**src/rtl/sum_accumulator.sv**
```systemverilog
// Frame accumulator: sums FRAME_LEN 9-bit adder results {cout, sum} into an
// ACC_W-bit total, presents it with a valid/ready handshake and counts frames.
module sum_accumulator #(
  parameter int unsigned FRAME_LEN = 4,
  parameter int unsigned ACC_W     = 16
) (
  input  logic             clk,
  input  logic             rst,
  input  logic             in_valid,
  output logic             in_ready,
  input  logic [7:0]       in_sum,
  input  logic             in_cout,
  output logic             out_valid,
  input  logic             out_ready,
  output logic [ACC_W-1:0] out_acc,
  output logic             out_ovf,
  output logic [7:0]       frame_cnt
);

  typedef enum logic [1:0] {
    IDLE = 2'd0,
    ACC  = 2'd1,
    HOLD = 2'd2
  } state_t;

  state_t           state_q;
  logic [ACC_W-1:0] acc_q;
  logic [7:0]       cnt_q;
  logic             ovf_q;
  logic [7:0]       fcnt_q;
  logic             out_valid_q;
  logic             in_ready_q;

  logic [ACC_W-1:0] operand_s;
  logic [ACC_W:0]   sum_s;
  logic             last_s;
  logic             in_xfer_s;

  // Operand extension, carry-extended sum and frame-completion decode.
  always_comb begin
    operand_s      = '0;
    operand_s[8:0] = {in_cout, in_sum};
    sum_s          = {1'b0, acc_q} + {1'b0, operand_s};
    last_s         = (cnt_q == 8'(FRAME_LEN - 1));
    in_xfer_s      = in_valid && in_ready_q;
  end

  // Frame FSM; in_ready and out_valid are registered alongside the state.
  always_ff @(posedge clk) begin
    if (rst) begin
      state_q     <= IDLE;
      acc_q       <= '0;
      cnt_q       <= 8'd0;
      ovf_q       <= 1'b0;
      fcnt_q      <= 8'd0;
      out_valid_q <= 1'b0;
      in_ready_q  <= 1'b1;
    end else begin
      case (state_q)
        IDLE, ACC: begin
          if (in_xfer_s) begin
            acc_q <= sum_s[ACC_W-1:0];
            cnt_q <= cnt_q + 8'd1;
            ovf_q <= ovf_q | sum_s[ACC_W];
            if (last_s) begin
              state_q     <= HOLD;
              out_valid_q <= 1'b1;
              in_ready_q  <= 1'b0;
            end else begin
              state_q <= ACC;
            end
          end
        end
        HOLD: begin
          // Handshake cycle: in_ready is already low, so no input slips in.
          if (out_ready) begin
            state_q     <= IDLE;
            acc_q       <= '0;
            cnt_q       <= 8'd0;
            ovf_q       <= 1'b0;
            fcnt_q      <= fcnt_q + 8'd1;
            out_valid_q <= 1'b0;
            in_ready_q  <= 1'b1;
          end
        end
        default: begin
          state_q     <= IDLE;
          acc_q       <= '0;
          cnt_q       <= 8'd0;
          ovf_q       <= 1'b0;
          out_valid_q <= 1'b0;
          in_ready_q  <= 1'b1;
        end
      endcase
    end
  end

  assign in_ready  = in_ready_q;
  assign out_valid = out_valid_q;
  assign out_acc   = acc_q;
  assign out_ovf   = ovf_q;
  assign frame_cnt = fcnt_q;

endmodule

```
**config.mk**
```make
export PLATFORM = asap7
export DESIGN_NAME = sum_accumulator
export DESIGN_NICKNAME = d
export VERILOG_FILES = /design/src/rtl/sum_accumulator.sv
export SDC_FILE = /design/constraint.sdc
export NUM_CORES = 1
export LEC_CHECK = 0
export BUFFER_PORTS_ARGS = -buffer_cell BUFx2_ASAP7_75t_R
export CAP_MARGIN = 20
export CORE_MARGIN = 1
export CORE_UTILIZATION = 52
export CORNER = WC
export CTS_CLUSTER_DIAMETER = 10
export DETAILED_ROUTE_END_ITERATION = 8
export GPL_TIMING_DRIVEN = 0
export PLACE_DENSITY = 0.78
export SYNTH_ARGS = -nofsm -noshare
export SYNTH_HDL_FRONTEND = slang
export SYNTH_SLANG_ARGS = --single-unit
```
**constraint.sdc**
```tcl
# times in ps, capacitances in fF
create_clock -name clk -period 440 [get_ports clk]
set_input_delay 22 -clock clk [delete_from_list [all_inputs] [get_ports clk]]
set_output_delay 22 -clock clk [all_outputs]
set_load 5 [all_outputs]
```
==> qor.yml, run 1 <==
routing:
  m3_length_um: 284
  first_pass_iters: 2
  drc: 0
  vias_per_cell: 6.42
  wl_m4_um: 46
  avgRoutedWirePerCell_um: 1.54
  dr_total_vias: 2528
  wl_m2_um: 251
  wirelength_um: 605
  drtAntennaViolNets: 0
  drtIter0Drc: 46
yosys:
  synth-async-reset-ratio_pct: 0
  synth-xor-area-share_pct: 7.91
  yosys.area_share.adder_pct: 2.25
  synth_compound_area_share_pct: 19.5
  syn_area_per_cell_um2: 0.124
  syn-cell-area_um2: 32.4
  ys_warn_count: 1
  synthCells: 262
  yosys.area_share.simple_pct: 29.0
  synth_cell_types: 36
  synth_seq_cells: 37
  synth_top_flop_cell: "DFFHQNx1"
  synth_comb_area_leader: "simple AND/OR/NAND/NOR gates"
  synth_seq_area_share_pct: 33.3
  synth_nets: 276
sta:
  relSlewSlack_pct: 66.2
  worstMarginPinSlew_ps: 108
  min_period_ps: 484
  finClkSkew_ps: 7.55
  fmax_ghz: 2.07
  slew_violations: 0
  setup_viol_count_final: 6
  rsz0062_at_grt: "yes"
  fin_crit_sh_pct: 110
  setup_ws_ps: -43.7
  hold_violations: 0
die:
  die_area_um2: 97.9
  die_w_um: 9.90
  die_h_um: 9.90
  rows: 28
  core_region_area_um2: 59.2
  start_util_pct: 54.8
  top_level_ports: 40
pwr:
  p_per_area_nw_per_um2: 4800
  ir_worst_vdd_v: 0.00182
  p_leak_nw: 529
flow_run:
  drv_cap: 0
finish:
  layout.cells.most_common_list: "76 x BUFx2, 37 x DFFHQNx1, 34 x INVx1, 24 x AND3x1, 18 x NAND2x1"
  fin_nets: 351
  finalInstanceArea_um2: 40.3
  layout-drive-gt1-share_pct: 45.0
  layout_commonest_cell: "BUFx2"
  area_growth_pct: 24.1
  final-instance-count-excl-fill: 394
  num_antenna_cells: 0
place:
  gp_congestion: 0.586
  dp_cells: 356
  dp_hpwl_um: 438
  numPortBuffers: 38
  post_dp_cell_area_um2: 37.0
outcome:
  run_status: "complete, but fails checks"
  violations: "setup timing"
critical_path:
  critPathKind: "register to register"
  slowest_stage: "DFFHQNx1"
  crit_chain: "INVx2 -> AND2x4 -> FAx1 -> MAJx2 -> OA211x2 -> OR3x1 -> AO21x2 -> XNOR2x2 -> AND2x2"
  worst_setup_path_start_kind: "register"
  ff2ff_path_depth: 9
  cp-endpoint: "out_acc[12]"
  crit_start: "out_acc[0]"
  cp_max_fo: 4
  worstPathArrival_ps: 541
  r2r-end: "out_acc[12]"
  critical_path_required_ps: 497
  r2r-start: "out_acc[0]"
  reg2reg_slack_ps: -44
  cp-end-kind: "register"
  critPathMaxStageDelay_ps: 97
global_route:
  grt_start_max_net_pins: 12
  grt_pass1_vias: 2369
  grt.total_usage_pct: 7.60
  grt_pass1_wl_um: 990
  grt_overflow_total: 0
cts:
  tritoncts: "built"
  htreeDepth: 2
  clock_latency_ps: 78
  root_buffer: "BUFx2"
  clock-sinks: 37
  clock_path_buffers: 2
  clk_pin_slew_worst_paths_ps: 53
  cts_buffers: 5
worst_hold_path:
  hp-class: "primary input to register"
logic make-up (layout without fill, tap and decap cells):
group | after synthesis | after routing
adders and majority gates | 5 | 5
AOI/OAI and AO/OA | 52 | 52
and+or+nand+nor | 102 | 102
DFF | 37 | 37
buffers and inverters | 50 | 126
xor gates and xnor gates | 16 | 16
critical path, delay by kind of cell, from the launching register on:
kind | cells | cell delay, ps
xor+xnor | 1 | 46
compound gates | 2 | 101
fa+ha+maj | 2 | 87
flops | 1 | 97
buf+inv | 1 | 21
simple gates | 3 | 110
final cells by class:
cell class	count	area, µm²
buffer	8	0.583
clock buffer	8	0.846
fill	333	18.9
inverter	40	1.84
multi-input combinational	175	19.2
sequential	37	10.8
tap	56	1.63
timing repair buffer	70	5.34
flip-flops by register name, summed over array words and instances, names as in the netlist:
name and cells:
out_acc 16, cnt_q 8, frame_cnt 8, state_q 2
in_ready 1, out_ovf 1, out_valid 1
where the power goes:
part	leakage [nW]	internal, mW	switching, mW	total, mW
clock	14.1	0.0257	0.0252	0.0509
sequential	96.8	0.0825	0.00401	0.0866
combinational	419	0.0275	0.0278	0.0557
synth_stat cells, types with 8 or more instances:
cell | number | share of area (%)
AND2x2 | 14 | 3.8
AND3x1 | 24 | 6.5
AO21x1 | 10 | 2.7
BUFx2 | 8 | 1.8
DFFHQNx1 | 37 | 33
INVx1 | 40 | 5.4
NAND2x1 | 18 | 4.9
NOR2x1 | 9 | 2.4
OA211x2 | 9 | 3.2
OAI21x1 | 9 | 3.2
OR3x1 | 15 | 4.0
XNOR2x2 | 11 | 5.4
worst min path at each step:
| stage | start | endpoint | cells after the start |
|---|---|---|---|
| after floorplan | out_ready | state_q[1] | 2 |
| after global placement | rst | state_q[1] | 2 |
| after detailed placement | rst | state_q[1] | 2 |
| after CTS | in_sum[0] | out_acc[0] | 4 |
| after global routing | in_sum[0] | out_acc[0] | 4 |
| final | in_sum[0] | out_acc[0] | 4 |
per-stage QoR:
step	util (%)	power [mW]	setup WS [ps]	hold WS, ps	TNS (ps)
after floorplan	-	0.132	-53.8	44.7	-263
after global placement	62.5	0.140	-48.5	60.6	-272
after detailed placement	62.5	0.141	-48.6	60.4	-270
after CTS	67.4	0.193	-39.7	0.624	-221
after global routing	68.0	0.199	-58.1	2.03	-300
final	68.0	0.193	-43.7	5.92	-193
metal layers:
layer | vias to the layer above | global-route usage, % | share of wire (%)
M1 | 1034 | - | -
M2 | 1352 | 16.8 | 41
M3 | 116 | 14.9 | 47
M4 | 26 | 2.73 | 7.6
M5 | 0 | 2.71 | 3.8
M6 | 0 | 0 | 0
M7 | - | 0 | 0
repair_timing:
action / 4_1_cts / 5_1_grt
resized for setup: 3 / 1
setup endpoints to repair: 13 / 21
hold buffers: 4 / 0
pin swaps: 18 / 15
hold endpoints to repair: 3 / 0
setup buffers: 21 / 7
(Power assumes the default switching activity.)
==> run 2: changes to the inputs <==
--- a/config.mk
+++ b/config.mk
@@ -5,13 +5,13 @@
 export SDC_FILE = /design/constraint.sdc
 export NUM_CORES = 1
 export LEC_CHECK = 0
-export BUFFER_PORTS_ARGS = -buffer_cell BUFx2_ASAP7_75t_R
 export CAP_MARGIN = 20
 export CORE_MARGIN = 1
-export CORE_UTILIZATION = 52
+export CORE_UTILIZATION = 57
 export CORNER = WC
 export CTS_CLUSTER_DIAMETER = 10
 export DETAILED_ROUTE_END_ITERATION = 8
+export DONT_BUFFER_PORTS = 1
 export GPL_TIMING_DRIVEN = 0
 export PLACE_DENSITY = 0.78
 export SYNTH_ARGS = -nofsm -noshare
==> run 2 against run 1 <==
  * The run still ends with setup timing unresolved
  * Clock-buffer cell count down 2
  * Sequential cell count stayed put
  * Highest routed layer unchanged
  * Largest cell class unchanged
  * Critical path type unchanged
  * Clock power is 14% higher
  * Largest power group unchanged
  * Sequential power is essentially flat
  * Combinational power fell by 4.1%
  * Wire length grew 0.83%
  * Utilization increased by 2.2 points
  * Hold slack got worse by 1.9 ps
  * Setup slack got worse by 27 ps
  * Via count decreased by 2.2%
  * Clock skew up 0.69 ps
==> qor.yml, run 2 (same netlist as run 1, synthesis figures left out) <==
critical_path:
  worst_setup_path_start_kind: "register"
  cp-end-kind: "register"
  cp_max_fo: 4  # unchanged
  critPathKind: "register to register"
  worstPathArrival_ps: 574  # +33 ps
  critical_path_required_ps: 503  # +6 ps
sta:
  relSlewSlack_pct: 62.3  # -3.9 points
  fin_setup_tns_ps: -408  # -215 ps
  setup_ws_ps: -70.7  # -27.0 ps
  min_period_ps: 511  # +27.0 ps
  hold_violations: 0  # unchanged
  fmax_ghz: 1.96  # -5.3%
  slew_violations: 0  # unchanged
  hold-worst-slack_ps: 4.01  # -1.91 ps
  rsz0062_at_grt: "yes"
  finClkSkew_ps: 8.24  # +0.692 ps
  worstMarginPinSlew_ps: 120  # +12.4 ps
  fin_crit_sh_pct: 116  # +6.1 points
  setup_viol_count_final: 12  # +6
worst_hold_path:
  hp-class: "primary input to register"
cts:
  clock_latency_ps: 82  # +4 ps
  clock-sinks: 37  # unchanged
  cts_buffers: 5  # unchanged
  clock_path_buffers: 2  # unchanged
  tritoncts: "built"
  clk_pin_slew_worst_paths_ps: 58  # +5 ps
  root_buffer: "BUFx2"
  htreeDepth: 2  # unchanged
die:
  start_util_pct: 59.3  # +4.5 points
  die_w_um: 9.54  # -3.6%
  die_area_um2: 91.0  # -7.0%
  rows: 27  # -3.6%
  die_h_um: 9.54  # -3.6%
  core_region_area_um2: 54.7  # -7.6%
  top_level_ports: 40  # unchanged
routing:
  dr_total_vias: 2472  # -2.2%
  first_pass_iters: 4  # +2
  vias_per_cell: 6.77  # +5.6%
  avgRoutedWirePerCell_um: 1.67  # +8.8%
  drc: 0  # unchanged
  drtIter0Drc: 69  # +50%
  drtAntennaViolNets: 0  # unchanged
  wirelength_um: 610  # +0.83%
place:
  dp_hpwl_um: 437  # about the same
  gp_congestion: 0.513  # -12%
  post_dp_cell_area_um2: 34.2  # -7.6%
  numPortBuffers: 0  # -100%
  dp_cells: 316  # -11%
finish:
  fin_nets: 324  # -7.7%
  fillers: 278  # -17%
  layout-drive-gt1-share_pct: 41.5  # -3.5 points
  area_growth_pct: 18.5
  layout.cells.most_common_list: "47 x BUFx2, 37 x DFFHQNx1, 33 x INVx1, 24 x AND3x1, 18 x NAND2x1"
  largest_register_ffs: 16  # unchanged
  final-instance-count-excl-fill: 365  # -7.4%
  finalInstanceArea_um2: 38.4  # -4.5%
  layout_commonest_cell: "BUFx2"
  num_antenna_cells: 0  # unchanged
global_route:
  grt_overflow_total: 0  # unchanged
  grt_start_max_net_pins: 14  # +2
  grt_pass1_vias: 2231  # -5.8%
  grt.total_usage_pct: 8.46  # +0.86 points
  grt_pass1_wl_um: 984  # -0.61%
outcome:
  violations: "setup timing"
  run_status: "complete, but fails checks"
pwr:
  total_power_mw: 0.198  # +2.6%
  ir_worst_vdd_v: 0.00174  # -4.1%
  p_per_area_nw_per_um2: 5160  # +7.4%
  p_leak_nw: 483  # -8.8%
flow_run:
  drv_cap: 0  # unchanged
-- run 2: changes by cell type in the layout (fill, tap and decap cells not counted), moves of 2 or more --
| cell | before | now |
|---|---|---|
| BUFx3 | 6 | 8 |
| BUFx2 | 76 | 47 |
| AO21x2 | 3 | 5 |
| AO21x1 | 8 | 6 |
| BUFx10 | 2 | 0 |
-- run 2: through the flow --
step                util, %  worst slack (ps)
finish                 70.2             -70.7
global route           70.2             -77.5
CTS                    68.8             -67.2
detailed placement     62.5             -79.5
global placement       62.5             -76.9
floorplan                 -             -53.8
-- run 2: worst paths after layout --
path                   start           to  slack [ps]  cells after the start
setup reg to reg  out_acc[0]  out_acc[12]         -71                      9
hold / removal      in_valid   out_acc[0]           4                      3
setup / recovery  out_acc[0]  out_acc[12]         -71                      9
hold reg to reg      out_ovf      out_ovf          78                      1
-- run 2: worst max-delay path, stage by stage, from the launching register on --
cell and delay, ps:
DFFHQNx1 99, INVx2 39, AND2x4 39, FAx1 32, MAJx2 55, OA211x2 53, OR3x1 50, AO21x2 49
XNOR2x2 46, AND2x2 28
-- run 2: layer usage --
metal / vias to the layer above / wire [µm] / GRT usage [%] / part of all wire (%)
M7: - / 0 / 0 / 0
M6: 0 / 0 / 0 / 0
M5: 0 / 24 / 2.30 / 3.9
M4: 27 / 67 / 3.49 / 11
M3: 151 / 289 / 16.5 / 47
M2: 1314 / 228 / 18.8 / 37
M1: 980 / - / - / -
-- run 2: layout make-up --
class	count	area, µm²	area share [%]
multi-input combinational	175	19.3	50.3
sequential	37	10.8	28.1
timing repair buffer	43	3.32	8.65
inverter	40	1.85	4.82
tap	54	1.57	4.10
clock buffer	6	0.802	2.09
buffer	8	0.583	1.52
clock inverter	2	0.175	0.455
-- run 2: report_power, final --
| part | total [mW] | internal, mW | switching [mW] | leakage, nW |
|---|---|---|---|---|
| sequential | 0.0865 | 0.0826 | 0.00381 | 96.8 |
| combinational | 0.0534 | 0.0263 | 0.0268 | 369 |
| clock | 0.0582 | 0.0290 | 0.0292 | 17.4 |
-- run 2: what timing repair did --
item                       in CTS  in global routing
gates resized for setup         4                  7
hold endpoints to repair        8                  1
pin swaps                      15                 26
hold buffers                   12                  1
setup buffers                  21                  9
setup endpoints to repair      15                 21
==> run 3: changes to the inputs <==
--- a/config.mk
+++ b/config.mk
@@ -7,13 +7,12 @@
 export LEC_CHECK = 0
 export CAP_MARGIN = 20
 export CORE_MARGIN = 1
-export CORE_UTILIZATION = 57
+export CORE_UTILIZATION = 24
 export CORNER = WC
 export CTS_CLUSTER_DIAMETER = 10
 export DETAILED_ROUTE_END_ITERATION = 8
 export DONT_BUFFER_PORTS = 1
 export GPL_TIMING_DRIVEN = 0
-export PLACE_DENSITY = 0.78
 export SYNTH_ARGS = -nofsm -noshare
 export SYNTH_HDL_FRONTEND = slang
 export SYNTH_SLANG_ARGS = --single-unit
==> run 3 against run 2 <==
  * The run still ends with setup timing unresolved
  * First-iteration DRC count is 49% lower
  * Hold slack lost 1.8 ps
  * Global-route usage down 3.9 points
  * Clock power rose by 8.4%
  * Register-to-register slack better by 15 ps
  * Critical path depth unchanged
==> qor.yml, run 3 (same netlist as run 1, synthesis figures left out) <==
cts:
  clock_latency_ps: 80  # -2 ps
  cts_buffers: 5  # unchanged
  root_buffer: "BUFx4"
  htreeDepth: 2  # unchanged
  tritoncts: "built"
  clk_pin_slew_worst_paths_ps: 33  # -24 ps
  clock_path_buffers: 2  # unchanged
  clock-sinks: 37  # unchanged
global_route:
  grt_pass1_wl_mm: 1.06  # +7.7%
  grt_start_max_net_pins: 12  # -2
  grt_overflow_total: 0  # unchanged
  grt_pass1_vias: 2292  # +2.7%
  grt.total_usage_pct: 4.52  # -3.9 points
critical_path:
  crit_chain: "INVx3 -> AND2x4 -> FAx1 -> MAJx2 -> OA211x2 -> OR3x1 -> AO21x2 -> XNOR2x2 -> AND2x2"
  crit_start: "out_acc[0]"
  cp-endpoint: "out_acc[12]"
  cp_top_family: "simple AND/OR/NAND/NOR gates"
  worstPathArrival_ps: 557  # -17 ps
  reg2reg_slack_ps: -56  # +15 ps
  critical_path_required_ps: 501  # -2 ps
  r2r-end: "out_acc[12]"
  ff2ff_path_depth: 9  # unchanged
  cp.depth: 9  # unchanged
  critPathKind: "register to register"
  critPathMaxStageDelay_ps: 96  # -3 ps
  cp_max_fo: 4  # unchanged
  r2r-start: "out_acc[0]"
  cp-end-kind: "register"
  path_buf_inv: 1  # unchanged
  worst_setup_path_start_kind: "register"
  slowest_stage: "DFFHQNx1"
place:
  dp_cells: 346  # +9.5%
  pre_cts_ws_ps: -82.3  # -2.87 ps
  numPortBuffers: 0  # unchanged
  post_dp_cell_area_um2: 35.1  # +2.6%
  dp_hpwl_um: 505  # +15%
  gp_congestion: 0.529  # +3.2%
worst_hold_path:
  min_from: "rst"
  hp-class: "primary input to register"
flow_run:
  drv_cap: 0  # unchanged
pwr:
  total_power_mw: 0.201  # +1.6%
  internal-power_mw: 0.145  # +4.9%
  power_frac_clock_pct: 31.4  # +2.0 points
  p_leak_nw: 484  # +0.33%
  swShare_pct: 27.8  # -2.3 points
  ir_worst_vdd_v: 0.00139  # -20%
  power_frac_seq_pct: 43.1  # -0.5 points
  p_sw_mw: 0.0560  # -6.2%
  pwr-share-comb_pct: 25.5  # -1.5 points
  p_per_area_nw_per_um2: 5140  # -0.37%
finish:
  layout-drive-gt1-share_pct: 39.9  # -1.5 points
  finalInstanceArea_um2: 39.2  # +1.9%
  largest_register_ffs: 16  # unchanged
  fin_util_pct: 29.9  # -40 points
  layout.cells.most_common_list: "41 x BUFx2, 37 x DFFHQNx1, 33 x INVx1, 24 x AND3x1, 18 x NAND2x1"
  area_growth_pct: 20.8
  num_antenna_cells: 0  # unchanged
  fin_nets: 322  # -0.62%
  final-instance-count-excl-fill: 392  # +7.4%
  layout_commonest_cell: "BUFx2"
outcome:
  violations: "setup timing"
  run_status: "complete, but fails checks"
die:
  rows: 42  # +56%
  die_h_um: 13.6  # +43%
  die_w_um: 13.6  # +43%
  core_region_area_um2: 131  # +140%
  start_util_pct: 24.7  # -35 points
  die_area_um2: 186  # +100%
  top_level_ports: 40  # unchanged
routing:
  drtIter0Drc: 35  # -49%
  drtAntennaViolNets: 0  # unchanged
  wirelength_um: 679  # +11%
  dr_total_vias: 2369  # -4.2%
  avgRoutedWirePerCell_um: 1.73  # +3.6%
  first_pass_iters: 4  # unchanged
  vias_per_cell: 6.04  # -11%
  drc: 0  # unchanged
sta:
  setup_viol_count_final: 8  # -4
  slew_violations: 0  # unchanged
  fin_setup_tns_ps: -289  # +119 ps
  worstMarginPinSlew_ps: 121  # +0.881 ps
  setup_ws_ps: -55.6  # +15.1 ps
  rsz0062_at_grt: "yes"
  min_period_ps: 496  # -15.1 ps
  fin_crit_sh_pct: 113  # -3.4 points
  finClkSkew_ps: 5.19  # -3.05 ps
  hold-worst-slack_ps: 2.23  # -1.78 ps
  hold_violations: 0  # unchanged
  relSlewSlack_pct: 62.1  # -0.28 points
  fmax_ghz: 2.02  # +3.0%
-- run 3: changes by cell type in the layout (fill, tap and decap cells not counted) --
cell    previous run  this run
AND4x1             1         2
BUFx4f             0         1
AND2x2            12        13
BUFx2             47        41
AND2x4             3         2
INVx5              1         0
BUFx3              8         7
AO21x1             6         8
AO21x2             5         3
INVx3              1         3
BUFx4              0         5
AND4x2             1         0
INVx2              7         4
-- run 3: repair_timing --
item	4_1_cts	5_1_grt
hold buffers	10	0
endpoints found under the hold margin	6	0
pin swaps	17	16
setup buffers	24	7
gates resized for setup	3	4
endpoints found under the setup margin	14	19
-- run 3: area by class of cell --
cell class	instances	area, µm²
Sequential cell	37	10.8
Clock buffer	7	1.06
Multi-Input combinational cell	175	19.2
Buffer	8	0.583
Timing Repair Buffer	41	3.16
Fill cell	603	91.9
Inverter	40	1.90
Tap cell	84	2.45
-- run 3: worst min-delay path by stage --
stage	to	slack [ps]	depth (start not counted)
after detailed placement	state_q[1]	47	2
after CTS	out_acc[5]	0.8	3
after global routing	out_acc[5]	0.8	3
after floorplan	state_q[1]	45	2
final	out_acc[5]	2	3
after global placement	state_q[1]	48	2
-- run 3: layer usage --
layer	wire length (µm)	global-route usage, %	up-vias
M7	0	0	-
M6	0	0	0
M5	37	1.62	0
M4	57	1.88	35
M3	319	9.16	112
M2	265	9.36	1247
M1	-	-	975
-- run 3: power by group through the flow --
stage | Clock [mW] | Sequential (mW) | Combinational (mW)
2_1_floorplan | 0 | 0.0900 | 0.0416
3_3_place_gp | 0 | 0.0905 | 0.0453
3_5_place_dp | 0 | 0.0906 | 0.0455
4_1_cts | 0.0643 | 0.0866 | 0.0510
5_1_grt | 0.0668 | 0.0869 | 0.0539
6_report | 0.0631 | 0.0867 | 0.0514
-- run 3: worst min-delay path: cells and delay by family --
| family | cells | cell delay, ps |
|---|---|---|
| simple gates | 1 | 23 |
| buf+inv | 2 | 59 |
